--- config.mk ---
export PLATFORM = asap7
export DESIGN_NAME = ast_dmx_dir_sched_flat
export DESIGN_NICKNAME = d
export VERILOG_FILES = /design/src/rtl/ast_dmx_dir_sched_if.sv /design/src/rtl/ast_dmx_dir_sched.sv /design/src/flat_wrapper.sv
export SDC_FILE = /design/constraint.sdc
export NUM_CORES = 1
export LEC_CHECK = 0
export ABC_AREA = 1
export BUFFER_PORTS_ARGS = -buffer_cell BUFx2_ASAP7_75t_R
export CAP_MARGIN = 20
export CORE_MARGIN = 1
export CORE_UTILIZATION = 50
export CORNER = BC
export CTS_BUF_LIST = BUFx16f_ASAP7_75t_R
export DETAILED_ROUTE_END_ITERATION = 10
export PLACE_DENSITY = 0.82
export SKIP_CTS_REPAIR_TIMING = 1
export SLEW_MARGIN = 5
export SYNTH_ARGS = -nofsm -noshare
export SYNTH_HDL_FRONTEND = slang
export SYNTH_SLANG_ARGS = --single-unit
--- constraint.sdc ---
# times in ps, capacitances in fF
create_clock -name clk_i -period 165 [get_ports clk_i]
set_input_delay 33 -clock clk_i [delete_from_list [all_inputs] [get_ports clk_i]]
set_output_delay 33 -clock clk_i [all_outputs]
set_load 5 [all_outputs]
--- src/rtl/ast_dmx_dir_sched_if.sv ---
// Snooped Avalon-ST demux input handshake, shared by the beat source and the direction scheduler.
// Handshake: a beat transfers on every rising clock edge where ast_valid_i and ast_ready_i are both 1.
interface ast_dmx_dir_sched_if #(
  parameter int CHANNEL_W = 4
);
  logic                 ast_valid_i;
  logic                 ast_ready_i;
  logic                 ast_startofpacket_i;
  logic                 ast_endofpacket_i;
  logic [CHANNEL_W-1:0] ast_channel_i;

  modport master (
    output ast_valid_i, ast_ready_i, ast_startofpacket_i, ast_endofpacket_i, ast_channel_i
  );

  modport slave (
    input ast_valid_i, ast_ready_i, ast_startofpacket_i, ast_endofpacket_i, ast_channel_i
  );
endinterface

--- src/rtl/ast_dmx_dir_sched.sv ---
// Per-packet direction scheduler: picks a demux direction at SOP (table or round-robin)
// and holds it until EOP, flagging completed packets and framing errors.
module ast_dmx_dir_sched #(
  parameter int CHANNEL_W     = 4,
  parameter int TX_DIR        = 4,
  parameter int DIR_SEL_WIDTH = $clog2(TX_DIR)
) (
  input  logic                     clk_i,
  input  logic                     arst_n_i,
  ast_dmx_dir_sched_if.slave       ast,
  input  logic                     mode_i,
  input  logic                     cfg_wr_i,
  input  logic [CHANNEL_W-1:0]     cfg_addr_i,
  input  logic [DIR_SEL_WIDTH-1:0] cfg_dir_i,
  output logic [DIR_SEL_WIDTH-1:0] cfg_rd_data_o,
  output logic [DIR_SEL_WIDTH-1:0] dir_o,
  output logic                     busy_o,
  output logic                     pkt_done_o,
  output logic [DIR_SEL_WIDTH-1:0] pkt_dir_o,
  output logic                     err_o,
  output logic                     dbg_state_o
);
  localparam int                     DEPTH = 2 ** CHANNEL_W;
  localparam logic [DIR_SEL_WIDTH:0] TXD   = (DIR_SEL_WIDTH + 1)'(TX_DIR);
  localparam logic [DIR_SEL_WIDTH-1:0] LAST = DIR_SEL_WIDTH'(TX_DIR - 1);

  typedef enum logic {IDLE = 1'b0, PKT = 1'b1} state_e;

  state_e                   state_q, state_d;
  logic [DIR_SEL_WIDTH-1:0] tbl_q [DEPTH];
  logic [DIR_SEL_WIDTH-1:0] rr_q, rr_d;
  logic [DIR_SEL_WIDTH-1:0] lock_q, lock_d;
  logic [DIR_SEL_WIDTH-1:0] pdir_q, pdir_d;
  logic [DIR_SEL_WIDTH-1:0] rd_q;
  logic                     done_q, done_d;
  logic                     err_q, err_d;
  logic [DIR_SEL_WIDTH-1:0] next_dir;
  logic [DIR_SEL_WIDTH-1:0] rr_inc;
  logic [DIR_SEL_WIDTH-1:0] wr_dir;
  logic                     beat;

  assign beat     = ast.ast_valid_i & ast.ast_ready_i;
  assign next_dir = mode_i ? rr_q : tbl_q[ast.ast_channel_i];
  assign rr_inc   = (rr_q == LAST) ? '0 : rr_q + 1'b1;
  assign wr_dir   = ({1'b0, cfg_dir_i} >= TXD) ? LAST : cfg_dir_i;

  always_comb begin
    state_d = state_q;
    rr_d    = rr_q;
    lock_d  = lock_q;
    pdir_d  = pdir_q;
    done_d  = 1'b0;
    err_d   = 1'b0;
    if (beat) begin
      if (ast.ast_startofpacket_i) begin
        // A SOP inside an open packet abandons it and restarts on the new beat.
        err_d = (state_q == PKT);
        if (ast.ast_endofpacket_i) begin
          state_d = IDLE;
          done_d  = 1'b1;
          pdir_d  = next_dir;
          rr_d    = rr_inc;
        end else begin
          state_d = PKT;
          lock_d  = next_dir;
        end
      end else if (state_q == PKT) begin
        if (ast.ast_endofpacket_i) begin
          state_d = IDLE;
          done_d  = 1'b1;
          pdir_d  = lock_q;
          rr_d    = rr_inc;
        end
      end else begin
        err_d = 1'b1;
      end
    end
  end

  always_ff @(posedge clk_i or negedge arst_n_i) begin
    if (!arst_n_i) begin
      state_q <= IDLE;
      rr_q    <= '0;
      lock_q  <= '0;
      pdir_q  <= '0;
      rd_q    <= '0;
      done_q  <= 1'b0;
      err_q   <= 1'b0;
      for (int i = 0; i < DEPTH; i++) begin
        tbl_q[i] <= DIR_SEL_WIDTH'(i % TX_DIR);
      end
    end else begin
      state_q <= state_d;
      rr_q    <= rr_d;
      lock_q  <= lock_d;
      pdir_q  <= pdir_d;
      done_q  <= done_d;
      err_q   <= err_d;
      rd_q    <= tbl_q[cfg_addr_i];
      if (cfg_wr_i) begin
        tbl_q[cfg_addr_i] <= wr_dir;
      end
    end
  end

  // A restarting SOP inside a packet is already routed on its own fresh direction.
  assign dir_o = (state_q == PKT && !(ast.ast_valid_i && ast.ast_startofpacket_i)) ? lock_q : next_dir;

  assign busy_o        = (state_q == PKT);
  assign pkt_done_o    = done_q;
  assign pkt_dir_o     = pdir_q;
  assign err_o         = err_q;
  assign cfg_rd_data_o = rd_q;
  assign dbg_state_o   = state_q;
endmodule

--- src/flat_wrapper.sv ---
// flat-port wrapper written by rule: the top's interface ports become plain ports
module ast_dmx_dir_sched_flat 
#(
  parameter int CHANNEL_W     = 4,
  parameter int TX_DIR        = 4,
  parameter int DIR_SEL_WIDTH = $clog2(TX_DIR)
)
  (clk_i, arst_n_i, mode_i, cfg_wr_i, cfg_addr_i, cfg_dir_i, cfg_rd_data_o, dir_o, busy_o, pkt_done_o, pkt_dir_o, err_o, dbg_state_o, ast_ast_valid_i, ast_ast_ready_i, ast_ast_startofpacket_i, ast_ast_endofpacket_i, ast_ast_channel_i);
  ast_dmx_dir_sched_if #(.CHANNEL_W(CHANNEL_W)) ast_i ();
  input  logic clk_i;
  input  logic arst_n_i;
  input  logic mode_i;
  input  logic cfg_wr_i;
  input  logic [CHANNEL_W-1:0] cfg_addr_i;
  input  logic [DIR_SEL_WIDTH-1:0] cfg_dir_i;
  output logic [DIR_SEL_WIDTH-1:0] cfg_rd_data_o;
  output logic [DIR_SEL_WIDTH-1:0] dir_o;
  output logic busy_o;
  output logic pkt_done_o;
  output logic [DIR_SEL_WIDTH-1:0] pkt_dir_o;
  output logic err_o;
  output logic dbg_state_o;
  input wire logic [$bits(ast_i.ast_valid_i)-1:0] ast_ast_valid_i;
  input wire logic [$bits(ast_i.ast_ready_i)-1:0] ast_ast_ready_i;
  input wire logic [$bits(ast_i.ast_startofpacket_i)-1:0] ast_ast_startofpacket_i;
  input wire logic [$bits(ast_i.ast_endofpacket_i)-1:0] ast_ast_endofpacket_i;
  input wire logic [$bits(ast_i.ast_channel_i)-1:0] ast_ast_channel_i;
  assign ast_i.ast_valid_i = ast_ast_valid_i;
  assign ast_i.ast_ready_i = ast_ast_ready_i;
  assign ast_i.ast_startofpacket_i = ast_ast_startofpacket_i;
  assign ast_i.ast_endofpacket_i = ast_ast_endofpacket_i;
  assign ast_i.ast_channel_i = ast_ast_channel_i;
  ast_dmx_dir_sched #(.CHANNEL_W(CHANNEL_W), .TX_DIR(TX_DIR), .DIR_SEL_WIDTH(DIR_SEL_WIDTH)) u_core (.clk_i(clk_i), .arst_n_i(arst_n_i), .ast(ast_i), .mode_i(mode_i), .cfg_wr_i(cfg_wr_i), .cfg_addr_i(cfg_addr_i), .cfg_dir_i(cfg_dir_i), .cfg_rd_data_o(cfg_rd_data_o), .dir_o(dir_o), .busy_o(busy_o), .pkt_done_o(pkt_done_o), .pkt_dir_o(pkt_dir_o), .err_o(err_o), .dbg_state_o(dbg_state_o));
endmodule
--- asap7_excerpts/config.mk ---
# Some lines of asap7/config.mk
# The design's config.mk overrides what is set with ?=.
export DONT_USE_CELLS          = *x1p*_ASAP7* *xp*_ASAP7*
export DONT_USE_CELLS          += SDF* ICG*
export IO_PLACER_H             ?= M4
export IO_PLACER_V             ?= M5
export PLACE_DENSITY ?= 0.60
export MIN_ROUTING_LAYER       ?= M2
export MIN_CLK_ROUTING_LAYER   ?= M4
export MAX_ROUTING_LAYER       ?= M7
--- asap7_excerpts/tech.lef ---
# Some lines of asap7/lef/asap7_tech_1x_201209.lef
LAYER M1
  TYPE ROUTING ;
  DIRECTION VERTICAL ;
  PITCH 0.036 ;
  WIDTH 0.018 ;
END M1
LAYER M2
  TYPE ROUTING ;
  DIRECTION HORIZONTAL ;
  WIDTH 0.018 ;
  PITCH 0.045 0.036 ;
END M2
LAYER M3
  TYPE ROUTING ;
  DIRECTION VERTICAL ;
  PITCH 0.036 ;
  WIDTH 0.018 ;
END M3
LAYER M4
  TYPE ROUTING ;
  DIRECTION HORIZONTAL ;
  PITCH 0.048 ;
  WIDTH 0.024 ;
END M4
LAYER M5
  TYPE ROUTING ;
  DIRECTION VERTICAL ;
  PITCH 0.048 ;
  WIDTH 0.024 ;
END M5
LAYER M6
  TYPE ROUTING ;
  DIRECTION HORIZONTAL ;
  PITCH 0.064 ;
  WIDTH 0.032 ;
END M6
LAYER M7
  TYPE ROUTING ;
  DIRECTION VERTICAL ;
  PITCH 0.064 ;
  WIDTH 0.032 ;
  TYPE ROUTING ;
  DIRECTION VERTICAL ;
END M7
# Some lines of asap7/lef/asap7sc7p5t_28_R_1x_220121a.lef
SITE asap7sc7p5t
  CLASS CORE ;
  SIZE 0.054 BY 0.270 ;
END asap7sc7p5t
--- asap7_excerpts/setRC.tcl ---
# Some lines of asap7/setRC.tcl
# Resistance in kohm and capacitance in fF, per um of wire. Final timing uses extracted values instead.
set_layer_rc -layer M2 -resistance 4.62311E-02 -capacitance 1.84542E-01
set_layer_rc -layer M3 -resistance 3.63251E-02 -capacitance 1.53955E-01
set_layer_rc -layer M4 -resistance 2.03083E-02 -capacitance 1.89434E-01
set_layer_rc -layer M5 -resistance 1.93005E-02 -capacitance 1.71593E-01
set_layer_rc -layer M6 -resistance 1.18619E-02 -capacitance 1.76146E-01
set_layer_rc -layer M7 -resistance 1.25311E-02 -capacitance 1.47030E-01
set_wire_rc -signal -resistance 3.23151E-02 -capacitance 1.73323E-01
set_wire_rc -clock -resistance 5.13971E-02 -capacitance 1.44549E-01
--- asap7_excerpts/cells.lib ---
/* An excerpt, not the whole library; the values are those that the flow read. Cells: for some kinds
   of gate, the type with the most instances after synthesis of run 1. It also covers part of the
   worst setup path after synthesis of run 1. Delay tables are given for some arcs of that path, cut
   to the rows and columns near its slews and loads. All files have the units and conditions of the
   first. Other cells, attributes and tables are omitted. */
/* asap7/lib/NLDM/asap7sc7p5t_AO_RVT_FF_nldm_211120.lib.gz */
library (asap7sc7p5t_AO_RVT_FF_nldm_211120) {
  delay_model : table_lookup;
  capacitive_load_unit (1,ff);
  leakage_power_unit : "1pW";
  time_unit : "1ps";
  voltage_unit : "1V";
  nom_temperature : 0;
  nom_voltage : 0.77;
  operating_conditions (PVT_0P77V_0C) {
    process : 1;
    temperature : 0;
    voltage : 0.77;
  }
  lu_table_template (delay_template_7x7_x1) {
    variable_1 : input_net_transition;
    variable_2 : total_output_net_capacitance;
  }
  cell (AO21x1_ASAP7_75t_R) {
    area : 0.08748;
    leakage_power () {
      value : 82.0151;
    }
    pin (Y) {
      direction : output;
      function : "(A1 * A2) + (B)";
      timing () {
        related_pin : "A1";
        timing_sense : positive_unate;
        timing_type : combinational;
        cell_rise (delay_template_7x7_x1) {
          index_1 ("10, 20");
          index_2 ("2.88, 5.76");
          values ( \
            "19.5162, 27.1924", \
            "21.0517, 28.7675" \
          );
        }
      }
    }
    pin (A1) {
      direction : input;
      capacitance : 0.620008;
      rise_capacitance : 0.620008;
      fall_capacitance : 0.611597;
    }
    pin (A2) {
      direction : input;
      capacitance : 0.634173;
      rise_capacitance : 0.634173;
      fall_capacitance : 0.634001;
    }
    pin (B) {
      direction : input;
      capacitance : 0.634463;
      rise_capacitance : 0.626818;
      fall_capacitance : 0.634463;
    }
  }
}
/* asap7/lib/NLDM/asap7sc7p5t_INVBUF_RVT_FF_nldm_220122.lib.gz */
library (asap7sc7p5t_INVBUF_RVT_FF_nldm_211120) {
  lu_table_template (delay_template_7x7_x1) {
    variable_1 : input_net_transition;
    variable_2 : total_output_net_capacitance;
  }
  cell (BUFx12f_ASAP7_75t_R) {
    area : 0.26244;
    pin (Y) {
      direction : output;
      function : "A";
      timing () {
        related_pin : "A";
        timing_sense : positive_unate;
        timing_type : combinational;
        cell_rise (delay_template_7x7_x1) {
          index_1 ("5, 10, 20");
          index_2 ("11.52, 23.04, 46.08");
          values ( \
            "13.6289, 16.8438, 22.693", \
            "15.1454, 18.3575, 24.2125", \
            "17.655, 20.8807, 26.7487" \
          );
        }
      }
    }
    pin (A) {
      direction : input;
      capacitance : 2.60175;
      rise_capacitance : 2.60175;
      fall_capacitance : 2.59691;
    }
  }
  cell (BUFx6f_ASAP7_75t_R) {
    area : 0.1458;
    pin (Y) {
      direction : output;
      function : "A";
      timing () {
        related_pin : "A";
        timing_sense : positive_unate;
        timing_type : combinational;
        cell_rise (delay_template_7x7_x1) {
          index_1 ("5, 10, 20");
          index_2 ("5.76, 11.52, 23.04");
          values ( \
            "12.8783, 15.8158, 21.211", \
            "14.4453, 17.3573, 22.7503", \
            "17.0001, 19.9247, 25.3504" \
          );
        }
      }
    }
    pin (A) {
      direction : input;
      capacitance : 1.33316;
      rise_capacitance : 1.33316;
      fall_capacitance : 1.32962;
    }
  }
  cell (INVx1_ASAP7_75t_R) {
    area : 0.04374;
    leakage_power () {
      value : 32.6162;
    }
    pin (Y) {
      direction : output;
      function : "!A";
    }
    pin (A) {
      direction : input;
      capacitance : 0.683716;
      rise_capacitance : 0.683678;
      fall_capacitance : 0.683716;
    }
  }
}
/* asap7/lib/NLDM/asap7sc7p5t_SIMPLE_RVT_FF_nldm_211120.lib.gz */
library (asap7sc7p5t_SIMPLE_RVT_FF_nldm_250407) {
  lu_table_template (delay_template_7x7) {
    variable_1 : input_net_transition;
    variable_2 : total_output_net_capacitance;
  }
  cell (NAND2x1_ASAP7_75t_R) {
    area : 0.08748;
    pin (Y) {
      direction : output;
      function : "(!A) + (!B)";
      timing () {
        related_pin : "B";
        timing_sense : negative_unate;
        timing_type : combinational;
        cell_rise (delay_template_7x7) {
          index_1 ("10, 20, 40");
          index_2 ("0.72, 1.44, 2.88");
          values ( \
            "7.80387, 9.91639, 13.8902", \
            "10.0462, 12.84, 17.2648", \
            "13.3297, 16.99, 22.7989" \
          );
        }
      }
    }
    pin (A) {
      direction : input;
      capacitance : 1.07898;
      rise_capacitance : 1.07898;
      fall_capacitance : 1.04531;
    }
    pin (B) {
      direction : input;
      capacitance : 1.08055;
      rise_capacitance : 1.07894;
      fall_capacitance : 1.08055;
    }
  }
  cell (NAND3x1_ASAP7_75t_R) {
    area : 0.16038;
    pin (Y) {
      direction : output;
      function : "(!A) + (!B) + (!C)";
      timing () {
        related_pin : "B";
        timing_sense : negative_unate;
        timing_type : combinational;
        cell_rise (delay_template_7x7) {
          index_1 ("5, 10");
          index_2 ("0.72, 1.44");
          values ( \
            "9.29711, 11.3301", \
            "10.8462, 12.8956" \
          );
        }
      }
    }
    pin (A) {
      direction : input;
      capacitance : 1.42068;
      rise_capacitance : 1.41627;
      fall_capacitance : 1.42068;
    }
    pin (B) {
      direction : input;
      capacitance : 1.38196;
      rise_capacitance : 1.38196;
      fall_capacitance : 1.33708;
    }
    pin (C) {
      direction : input;
      capacitance : 1.33341;
      rise_capacitance : 1.33341;
      fall_capacitance : 1.28371;
    }
  }
  cell (NOR2x1_ASAP7_75t_R) {
    area : 0.08748;
    cell_leakage_power : 45.8729;
    leakage_power () {
      value : 45.8729;
    }
    pin (Y) {
      direction : output;
      function : "(!A * !B)";
    }
    pin (A) {
      direction : input;
      capacitance : 1.08944;
      rise_capacitance : 1.05275;
      fall_capacitance : 1.08944;
    }
    pin (B) {
      direction : input;
      capacitance : 1.10419;
      rise_capacitance : 1.10419;
      fall_capacitance : 1.10223;
    }
  }
}
/* asap7/lib/NLDM/asap7sc7p5t_SEQ_RVT_FF_nldm_220123.lib */
library (asap7sc7p5t_SEQ_RVT_FF_nldm_220123) {
  cell (DFFASRHQNx1_ASAP7_75t_R) {
    area : 0.37908;
    leakage_power () {
      value : 190.671;
    }
    pin (QN) {
      direction : output;
      function : "IQN";
    }
    pin (CLK) {
      direction : input;
      capacitance : 0.503152;
      rise_capacitance : 0.503152;
      fall_capacitance : 0.502958;
    }
    pin (D) {
      direction : input;
      capacitance : 0.623429;
      rise_capacitance : 0.623429;
      fall_capacitance : 0.620511;
    }
    pin (RESETN) {
      direction : input;
      capacitance : 0.802909;
      rise_capacitance : 0.802909;
      fall_capacitance : 0.800303;
    }
    pin (SETN) {
      direction : input;
      capacitance : 1.16446;
      rise_capacitance : 1.16211;
      fall_capacitance : 1.16446;
    }
    ff (IQN,IQNN) {
      clear : "!SETN";
      clocked_on : "CLK";
      next_state : "!D";
      preset : "!RESETN";
    }
  }
}
==> Cells and area after synthesis of run 1, for the excerpt's cell types <==
{ "synth_cell_usage": {"columns": ["lib_cell", "n", "area_um2"], "rows": [
  ["DFFASRHQNx1", 43, 16.300],
  ["AO21x1", 41, 3.587],
  ["INVx1", 41, 1.793],
  ["NOR2x1", 37, 3.237],
  ["NAND2x1", 32, 2.799],
  ["NAND3x1", 4, 0.642],
  ["BUFx6f", 4, 0.583],
  ["BUFx12f", 1, 0.262],
  ["types not in the excerpt (19)", 104, 12.568],
  ["all cells", 307, 41.772]
]} }

==> Cell delays on the worst setup path before layout of run 1 <==
OpenSTA, ideal clock, no wires.
{ "synth_path_start": {"kind": "input-to-output", "input_arrival_ps": 33.0} }
{ "synth_arcs": {"columns": ["lib_cell", "pins", "edge_in_out", "input_transition_ps", "output_load_fF", "arc_delay_ps", "out_arrival_ps"], "rows": [
  ["BUFx6f", "A -> Y", "rise -> rise", 0.0, 8.18, 12.6, 45.6],
  ["BUFx12f", "A -> Y", "rise -> rise", 11.5, 15.45, 16.6, 62.2],
  ["NAND2x2", "A -> Y", "rise -> fall", 12.7, 1.34, 6.6, 68.8],
  ["NAND3x1", "B -> Y", "fall -> rise", 9.8, 1.08, 11.8, 80.6],
  ["NAND2x1", "A -> Y", "rise -> fall", 18.4, 1.08, 8.4, 89.0],
  ["NAND2x1", "B -> Y", "fall -> rise", 10.5, 1.22, 9.4, 98.4],
  ["AOI21x1", "A1 -> Y", "rise -> fall", 14.1, 1.09, 9.4, 107.8],
  ["AOI21x1", "A2 -> Y", "fall -> rise", 11.4, 2.32, 13.2, 121.1],
  ["AO21x1", "A1 -> Y", "rise -> rise", 19.2, 5.00, 26.6, 147.7]
]} }
{ "synth_capture": {"arrival_time_ps": 147.7, "t_required_ps": 132.0, "path_slack_ps": -15.7} }

==> flow_metrics.py, run 1 <==
metrics = {
    "global_routing": {
        "grt_pass1_wl_um": 1384,
        "grt_max_degree": 44,
        "grt_pass1_vias": 2994,
        "global_route.overflow_total": 0,
        "grt_use_total_pct": 8.688,
    },
    "yosys": {
        "synth_xor_area_share_pct": 0.7679,
        "ys_seq_area_share_pct": 39.02,
        "synth_cells": 307,
        "synth_top_area_cell": "DFFASRHQNx1",
        "synth_area_um2": 41.77,
        "synth_comb_area_leader": "simple AND/OR/NAND/NOR gates",
        "synthAdderAreaFrac_pct": 0,
        "yosys-top-cells-area": "DFFASRHQNx1, AO21x1, NOR2x1, NAND2x1, AOI21x1",
        "synth_compound_area_share_pct": 24.92,
        "synth_seq_cells": 43,
        "ys_types": 27,
        "syn_avg_cell_area_um2": 0.1361,
        "synth_top_area_share_pct": 39.02,
        "synth.yosys.warnings": 1,
        "synthSimpleGateAreaFrac_pct": 27.02,
    },
    "worst_setup_path": {
        "crit_type": "reg -> out",
        "worstPathRequired_ps": 132,
        "endpoint_kind": "output port",
        "worst_ep_arrival_time_ps": 183,
        "worstPathMaxFanout": 3,
        "start_kind": "flop",
    },
    "floorplanning": {
        "core.rowCount": 33,
        "die_width_um": 11.14,
        "io-pin-count": 28,
        "design.core.area_um2": 80.83,
        "initial_core_util_pct": 51.68,
        "fp.dieH_um": 11.14,
        "dieArea_um2": 124.1,
    },
    "layout": {
        "num-fill-cells": 403,
        "final_cell_mix": "BUFx3, DFFASRHQNx1, TIEHIx1, AO21x1, NOR2x1",
        "layout.area.seq_um2": 16.30,
        "design_area_um2": 54.62,
        "final_core_util_pct": 67.57,
        "nets": 458,
        "syn_to_final_growth_pct": 30.75,
        "multiInputGateArea_um2": 22.05,
        "n_antenna_cell": 0,
        "layout.cells.non_filler": 507,
        "final_common_cell": "BUFx3",
        "drive_gt1_share_pct": 34.92,
    },
    "sta": {
        "rsz0062_at_grt": "yes",
        "skew_ps": 2.823,
        "fmax_mhz": 4626,
        "slew_viol_final": 0,
        "max-slew-margin-rel_pct": 70.46,
        "finalSetupViolCount": 4,
        "setup_slack_ps": -51.19,
        "finalCritPeriodShare_pct": 131.0,
        "tightest_slew_ps": 94.53,
        "min_period_ps": 216.2,
        "finalHoldViolations": 0,
        "final.setup.tns_ps": -105.6,
    },
    "place": {
        "placedCellCount": 491,
        "dp_hpwl_um": 634.3,
        "port_buffers": 27,
        "placed_area_um2": 51.86,
        "gp_congestion": 0.5547,
        "post-place-ws_ps": -52.47,
    },
    "routing": {
        "first_pass_iters": 4,
        "first_iter_violations": 80,
        "viasPerCell": 6.116,
        "wl_per_cell_um": 1.686,
        "drc": 0,
        "wl_um": 855,
        "ant_nets": 0,
        "via_count": 3101,
    },
    "clocking": {
        "cts_tree": "done",
        "clkSlewWorstSetupHoldPaths_ps": 10,
        "clock-sinks": 43,
        "cts_buffers": 5,
        "cts_max_level": 2,
        "cts_root_buf": "BUFx16f",
        "insertion_delay_ps": 33,
        "cts_max_path_buffers": 2,
    },
    "pwr": {
        "ir_worst_vdd_mv": 8.423,
        "p_leak_nw": 27.93,
        "p_per_area_mw_per_mm2": 31720,
    },
    "outcome": {
        "violations": "setup timing",
        "status": "finished, violations left",
    },
    "run": {
        "drv_cap": 0,
    },
    "min_path": {
        "min-delay-path-class": "in -> async",
    },
}
layout make-up:
cell class / instances / area share, %
tie: 43 / 3.444
inverter: 46 / 4.218
sequential: 43 / 29.85
timing repair buffer: 95 / 15.40
tap: 66 / 3.524
clock inverter: 3 / 0.2670
multi-input combinational: 206 / 40.36
clock buffer: 5 / 2.936
logic make-up (layout without fill, tap and decap cells):
group                  after synthesis  count (layout)
flip-flops                          43              43
AO/OA/AOI/OAI                       91              91
buffers and inverters               57             149
other                                1              43
AND/OR/NAND/NOR                    113             113
XOR/XNOR                             2               2
critical path, cell delays in order, from the launching register on:
cell and delay [ps]:
DFFASRHQNx1 44, INVx1 14, NAND2x1 10, AO21x1 16, AOI21x1 8, OAI21x1 11, AOI21x1 12, AO21x2 21
BUFx6f 14
power breakdown:
part	internal [mW]	switching, mW
sequential	0.481	0.0685
clock	0.280	0.156
combinational	0.384	0.362
total	1.14	0.587
path summary, 6_finish.rpt:
kind                       slack (ps)                       startpoint  cells after the start                               to
setup / recovery                  -51      u_core.tbl_q[5]$_DFFE_PN0P_                      8                         dir_o[1]
hold / removal                     13                         arst_n_i                      2      u_core.pkt_done_o$_DFF_PN0_
setup reg to reg                   -3      u_core.tbl_q[4]$_DFFE_PN1P_                     10  u_core.pkt_dir_o[0]$_DFFE_PN0P_
hold reg to reg                    52  u_core.pkt_dir_o[1]$_DFFE_PN0P_                      3  u_core.pkt_dir_o[1]$_DFFE_PN0P_
max in group asynchronous          98                         arst_n_i                      2      u_core.tbl_q[1]$_DFFE_PN1P_
min in group clk_i                 24            ast_ast_endofpacket_i                      3        u_core.busy_o$_DFFE_PN0P_
state kept, by name, indices dropped and copies added, names as in the netlist:
signal                count
u_core.busy_o             1
u_core.cfg_rd_data_o      2
u_core.err_o              1
u_core.lock_q             2
u_core.pkt_dir_o          2
u_core.pkt_done_o         1
u_core.rr_q               2
u_core.tbl_q             32
cell usage after synthesis:
library cell and n:
OA21x2 4, BUFx6f 4, BUFx2 5, BUFx12f 1, TIEHIx1 1, INVx1 41
OR2x2 4, BUFx3 1, NAND2x2 8, AOI221x1 8, NAND3x1 4, AND3x1 15
AND2x4 1, DFFASRHQNx1 43, AO21x1 41, XOR2x2 2, INVx2 3, NOR2x2 2
AND2x2 6, NAND2x1 32, OAI21x1 8, OAI22x1 8, AOI21x1 18, AND3x4 4
NOR2x1 37, INVx3 2, OA22x2 4
per-stage QoR:
step / hold WS, ps / power, mW
floorplan: 7.208 / 1.001
global placement: 51.31 / 1.238
detailed placement: 50.71 / 1.246
CTS: 18.19 / 1.687
global route: 18.68 / 1.781
finish: 12.81 / 1.732
routing by layer:
metal	vias up	GRT usage [%]	wire length [µm]
M6	0	0	0
M7	-	0	0
M3	177	19.81	469
M2	1683	18.09	285
M1	1227	-	-
M5	0	1.764	13
M4	14	2.090	88
Note: power is estimated with default switching activity, not from simulation.
==> run 2: changes to the inputs <==
==> constraint.sdc (replaced) <==
# times in ps, capacitances in fF
create_clock -name clk_i -period 165 [get_ports clk_i]
set_input_delay 16.5 -clock clk_i [delete_from_list [all_inputs] [get_ports clk_i]]
set_output_delay 16.5 -clock clk_i [all_outputs]
set_load 5 [all_outputs]
==> flow_metrics.py, run 2 (synthesis results as in run 1) <==
metrics = {
    "place": {
        "gp_congestion": 0.5622,
        "dp_hpwl_um": 627.1,
        "port_buffers": 27,
        "post-place-ws_ps": -14.56,
    },
    "pwr": {
        "p_leak_nw": 26.80,
        "p_per_area_mw_per_mm2": 31430,
        "ir_worst_vdd_mv": 8.019,
    },
    "routing": {
        "wl_um": 797,
        "ant_nets": 0,
        "viasPerCell": 6.057,
        "first_pass_iters": 3,
        "drc": 0,
        "via_count": 2992,
        "wl_per_cell_um": 1.613,
        "first_iter_violations": 60,
    },
    "layout": {
        "largest_register": "u_core.tbl_q",
        "nets": 447,
        "largest_register_ffs": 32,
        "syn_to_final_growth_pct": 27.43,
        "num-fill-cells": 421,
        "final_common_cell": "BUFx3",
        "final_cell_mix": "BUFx3, DFFASRHQNx1, TIEHIx1, AO21x1, NOR2x1",
        "drive_gt1_share_pct": 31.54,
        "n_antenna_cell": 0,
    },
    "sta": {
        "setup_slack_ps": -36.10,
        "finalHoldViolations": 0,
        "whs_ps": 1.491,
        "rsz0062_at_grt": "yes",
        "max-slew-margin-rel_pct": 79.75,
        "finalSetupViolCount": 4,
        "slew_viol_final": 0,
        "tightest_slew_ps": 64.81,
        "fmax_mhz": 4973,
        "skew_ps": 2.278,
        "finalCritPeriodShare_pct": 121.9,
        "min_period_ps": 201.1,
    },
    "worst_setup_path": {
        "cp_slowest_cell": "DFFASRHQNx1",
        "start_kind": "flop",
        "r2r-end": "u_core.pkt_dir_o[0]$_DFFE_PN0P_",
        "cp_cell_sequence": "INVx1 -> NAND2x1 -> NAND2x1 -> NAND2x1 -> AOI21x1 -> AOI21x1 -> AOI21x1 -> AO21x1 -> BUFx3",
        "reg2reg_slack_ps": -2,
        "worstPathRequired_ps": 149,
        "worst_ep_arrival_time_ps": 185,
        "endpoint_kind": "output port",
        "worstPathMaxFanout": 3,
        "reg2reg_depth": 10,
        "reg2reg_from": "u_core.tbl_q[4]$_DFFE_PN1P_",
        "slowest_delay_ps": 43,
        "crit_type": "reg -> out",
    },
    "floorplanning": {
        "design.core.area_um2": 80.83,
        "initial_core_util_pct": 51.68,
        "dieArea_um2": 124.1,
        "io-pin-count": 28,
        "fp.dieH_um": 11.14,
        "core.rowCount": 33,
        "die_width_um": 11.14,
    },
    "clocking": {
        "cts_max_path_buffers": 2,
        "cts_max_level": 2,
        "clock-sinks": 43,
        "insertion_delay_ps": 32,
        "cts_tree": "done",
        "clkSlewWorstSetupHoldPaths_ps": 9,
        "cts_root_buf": "BUFx16f",
        "cts_buffers": 5,
    },
    "min_path": {
        "min-delay-path-class": "in -> async",
    },
    "global_routing": {
        "grt_max_degree": 22,
        "grt_pass1_vias": 2842,
        "global_route.overflow_total": 0,
        "grt_pass1_wl_um": 1336,
        "grt_use_total_pct": 8.358,
    },
    "outcome": {
        "status": "finished, violations left",
        "violations": "setup timing",
    },
    "run": {
        "drv_cap": 0,
    },
}
==> run 2: cell count changes in the layout (fill, tap and decap cells not counted), sizes merged <==
cell  change
BUF      -11
INV       -2
==> run 2: how the worst max path moves through the flow <==
stage / from / endpoint / slack, ps / depth (start not counted)
after floorplan: u_core.tbl_q[25]$_DFFE_PN1P_ / dir_o[1] / 2 / 8
after global placement: ast_ast_channel_i[0] / dir_o[1] / -12 / 10
after detailed placement: ast_ast_channel_i[0] / dir_o[1] / -15 / 10
after CTS: u_core.tbl_q[4]$_DFFE_PN1P_ / dir_o[0] / -43 / 9
after global routing: u_core.tbl_q[29]$_DFFE_PN0P_ / dir_o[1] / -43 / 9
final: u_core.tbl_q[23]$_DFFE_PN0P_ / dir_o[1] / -36 / 9
==> run 2: cell type report <==
cell class / count / area [µm²] / share of cell area (%)
Timing Repair Buffer: 84 / 7.261 / 13.64
Clock buffer: 5 / 1.604 / 3.013
Tie cell: 43 / 1.881 / 3.533
Clock inverter: 1 / 0.04374 / 0.08217
Sequential cell: 43 / 16.30 / 30.62
Tap cell: 66 / 1.925 / 3.615
Multi-Input combinational cell: 206 / 22.02 / 41.36
Inverter: 46 / 2.202 / 4.136
==> run 2: critical path, delay by kind of cell (launching register included) <==
family	cells	cell delay, ps
AO/OA/AOI/OAI	4	49
buffers and inverters	2	28
flip-flops	1	43
AND/OR/NAND/NOR	3	31
==> run 2: per-stage QoR <==
step                      TNS, ps  area (µm²)  utilization [%]  instances  power (mW)
final                      -74.44       53.23            65.85        494       1.673
after global routing       -100.0       53.23            65.85        494       1.725
after CTS                  -85.51       52.34            64.75        485       1.643
after detailed placement   -26.92       50.69            62.72        479       1.217
after global placement     -22.41       50.69            62.72        479       1.209
after floorplan                 0       43.61                -        349      0.9980
==> run 2: power breakdown <==
part	internal, mW	switching, mW
clock	0.277	0.147
combinational	0.355	0.348
sequential	0.481	0.0650
total	1.11	0.560
==> run 2: layer usage <==
| metal | wire length, µm | part of all wire (%) | vias to the layer above | GRT usage, % |
|---|---|---|---|---|
| M4 | 74 | 9.3 | 14 | 2.188 |
| M5 | 13 | 1.6 | 0 | 1.730 |
| M3 | 405 | 51 | 149 | 17.16 |
| M7 | 0 | 0 | - | 0 |
| M6 | 0 | 0 | 0 | 0 |
| M2 | 304 | 38 | 1626 | 19.49 |
| M1 | - | - | 1203 | - |
==> run 3: changes to the inputs <==
--- a/config.mk
+++ b/config.mk
@@ -13,7 +13,7 @@
 export CORNER = BC
 export CTS_BUF_LIST = BUFx16f_ASAP7_75t_R
 export DETAILED_ROUTE_END_ITERATION = 10
-export PLACE_DENSITY = 0.82
+export PLACE_DENSITY = 0.8
 export SKIP_CTS_REPAIR_TIMING = 1
 export SLEW_MARGIN = 5
 export SYNTH_ARGS = -nofsm -noshare
==> constraint.sdc (replaced) <==
# times in ps, capacitances in fF
create_clock -name clk_i -period 231 [get_ports clk_i]
set_input_delay 23.1 -clock clk_i [delete_from_list [all_inputs] [get_ports clk_i]]
set_output_delay 23.1 -clock clk_i [all_outputs]
set_load 5 [all_outputs]
==> flow_metrics.py, run 3 (synthesis results as in run 1) <==
metrics = {
    "outcome": {
        "status": "finished, final reports clean",
    },
    "clocking": {
        "cts_root_buf": "BUFx16f",
        "cts_max_path_buffers": 2,
        "cts_buffers": 5,
        "clkSlewWorstSetupHoldPaths_ps": 9,
        "insertion_delay_ps": 32,
        "clock-sinks": 43,
        "cts_max_level": 2,
        "cts_tree": "done",
    },
    "worst_setup_path": {
        "cp_slowest_cell": "DFFASRHQNx1",
        "endpoint_kind": "output port",
        "start_kind": "flop",
        "slowest_delay_ps": 51,
        "reg2reg_from": "u_core.tbl_q[0]$_DFFE_PN1P_",
        "crit_start": "u_core.tbl_q[25]$_DFFE_PN1P_",
        "worst_ep_arrival_time_ps": 198,
        "worstPathMaxFanout": 3,
        "cp_num_buf_inv": 2,
        "worstPathRequired_ps": 208,
        "cp_cell_sequence": "INVx1 -> NAND2x2 -> NAND3x1 -> NAND2x1 -> NAND2x1 -> AOI21x1 -> AOI21x1 -> AO21x1 -> BUFx2",
        "path_delay_family": "flip-flops",
        "crit_type": "reg -> out",
    },
    "sta": {
        "final.setup.tns_ps": 0,
        "max-slew-margin-rel_pct": 55.08,
        "setup_slack_ps": 10.23,
        "min_period_ps": 220.8,
        "finalCritPeriodShare_pct": 95.57,
        "rsz0062_at_grt": "no",
        "finalHoldViolations": 0,
        "tightest_slew_ps": 143.8,
        "fmax_mhz": 4530,
        "finalSetupViolCount": 0,
        "slew_viol_final": 0,
        "skew_ps": 2.472,
    },
    "floorplanning": {
        "initial_core_util_pct": 51.68,
        "die_width_um": 11.14,
        "io-pin-count": 28,
        "fp.dieH_um": 11.14,
        "design.core.area_um2": 80.83,
        "dieArea_um2": 124.1,
        "core.rowCount": 33,
    },
    "layout": {
        "final_cell_mix": "DFFASRHQNx1, TIEHIx1, INVx1, AO21x1, NOR2x1",
        "largest_register_ffs": 32,
        "num-fill-cells": 434,
        "drive_gt1_share_pct": 20.74,
        "nets": 393,
        "largest_register": "u_core.tbl_q",
        "syn_to_final_growth_pct": 15.67,
        "n_antenna_cell": 0,
        "layout.area.seq_um2": 16.30,
        "multiInputGateArea_um2": 22.02,
    },
    "global_routing": {
        "grt_pass1_wl_um": 1253,
        "grt_pass1_vias": 2683,
        "grt_use_total_pct": 7.863,
        "grt_max_degree": 39,
        "global_route.overflow_total": 0,
    },
    "routing": {
        "first_iter_violations": 28,
        "via_count": 2834,
        "wl_um": 762,
        "wl_per_cell_um": 1.724,
        "first_pass_iters": 2,
        "ant_nets": 0,
        "drc": 0,
        "viasPerCell": 6.412,
    },
    "pwr": {
        "p_per_area_mw_per_mm2": 22500,
        "seqPwrFrac_pct": 38.0,
        "p_switching_uw": 385.3,
        "p_sw_share_pct": 35.44,
        "ir_worst_vdd_mv": 5.583,
        "p_leak_nw": 22.89,
        "clock_power_share_pct": 29.2,
        "p_int_uw": 701.9,
        "power_frac_comb_pct": 32.8,
    },
    "place": {
        "gp_congestion": 0.5560,
        "dp_hpwl_um": 590,
        "port_buffers": 27,
        "post-place-ws_ps": 24.27,
    },
    "min_path": {
        "min-delay-path-class": "in -> reg",
        "hp-start": "ast_ast_endofpacket_i",
    },
    "run": {
        "drv_cap": 0,
    },
}
-- run 3: cell types whose count changed in the layout (fill, tap and decap cells not counted), sizes merged --
cell	previous run	this run
INV	47	49
BUF	89	35
-- run 3: worst paths after layout --
check / to / slack (ps) / cells past startpoint
min in group asynchronous: u_core.tbl_q[6]$_DFFE_PN0P_ / 18 / 1
max in group asynchronous: u_core.lock_q[1]$_DFFE_PN0P_ / 145 / 2
max: dir_o[1] / 10 / 9
min: u_core.busy_o$_DFFE_PN0P_ / 13 / 3
min reg2reg: u_core.pkt_dir_o[1]$_DFFE_PN0P_ / 52 / 3
max reg2reg: u_core.pkt_dir_o[0]$_DFFE_PN0P_ / 64 / 9
-- run 3: cell type report --
cell class	count	area share, %
inverters	46	4.375
repair buffers	30	4.737
well taps	66	3.983
clock buffers	5	3.319
multi-input cells	206	45.56
flip-flops and latches	43	33.74
clock inverters	3	0.3923
tie cells	43	3.893
-- run 3: worst register-to-register path: stages, from the launching register on --
cell and delay [ps]:
DFFASRHQNx1 50, INVx1 17, NAND2x2 8, NAND3x1 13, NAND2x1 9, NAND2x1 11, AOI21x1 10, AOI21x1 14
OAI21x1 13, NAND2x2 9
-- run 3: power by group through the flow --
stage	Clock, mW	Sequential, mW	Combinational (mW)
floorplan	0	0.404	0.309
CTS	0.320	0.413	0.357
global placement	0	0.415	0.352
global route	0.328	0.417	0.373
finish	0.318	0.413	0.357
detailed placement	0	0.417	0.356
-- run 3: layer usage --
| layer | part of all wire, % | wire (µm) | track usage (%) |
|---|---|---|---|
| M2 | 37 | 282 | 17.63 |
| M3 | 52 | 393 | 16.61 |
| M4 | 9.6 | 73 | 2.057 |
| M5 | 1.6 | 12 | 1.798 |
| M6 | 0 | 0 | 0 |
| M7 | 0 | 0 | 0 |
-- run 3: per-stage QoR --
stage	hold WS [ps]	util, %	power, mW	area (µm²)	cells
after floorplan	-2.692	-	0.7129	43.61	349
after global placement	45.88	57.56	0.7673	46.52	434
after detailed placement	47.04	57.56	0.7726	46.52	434
after CTS	12.53	59.78	1.090	48.32	442
after global routing	12.49	59.78	1.118	48.32	442
final	13.48	59.78	1.087	48.32	442
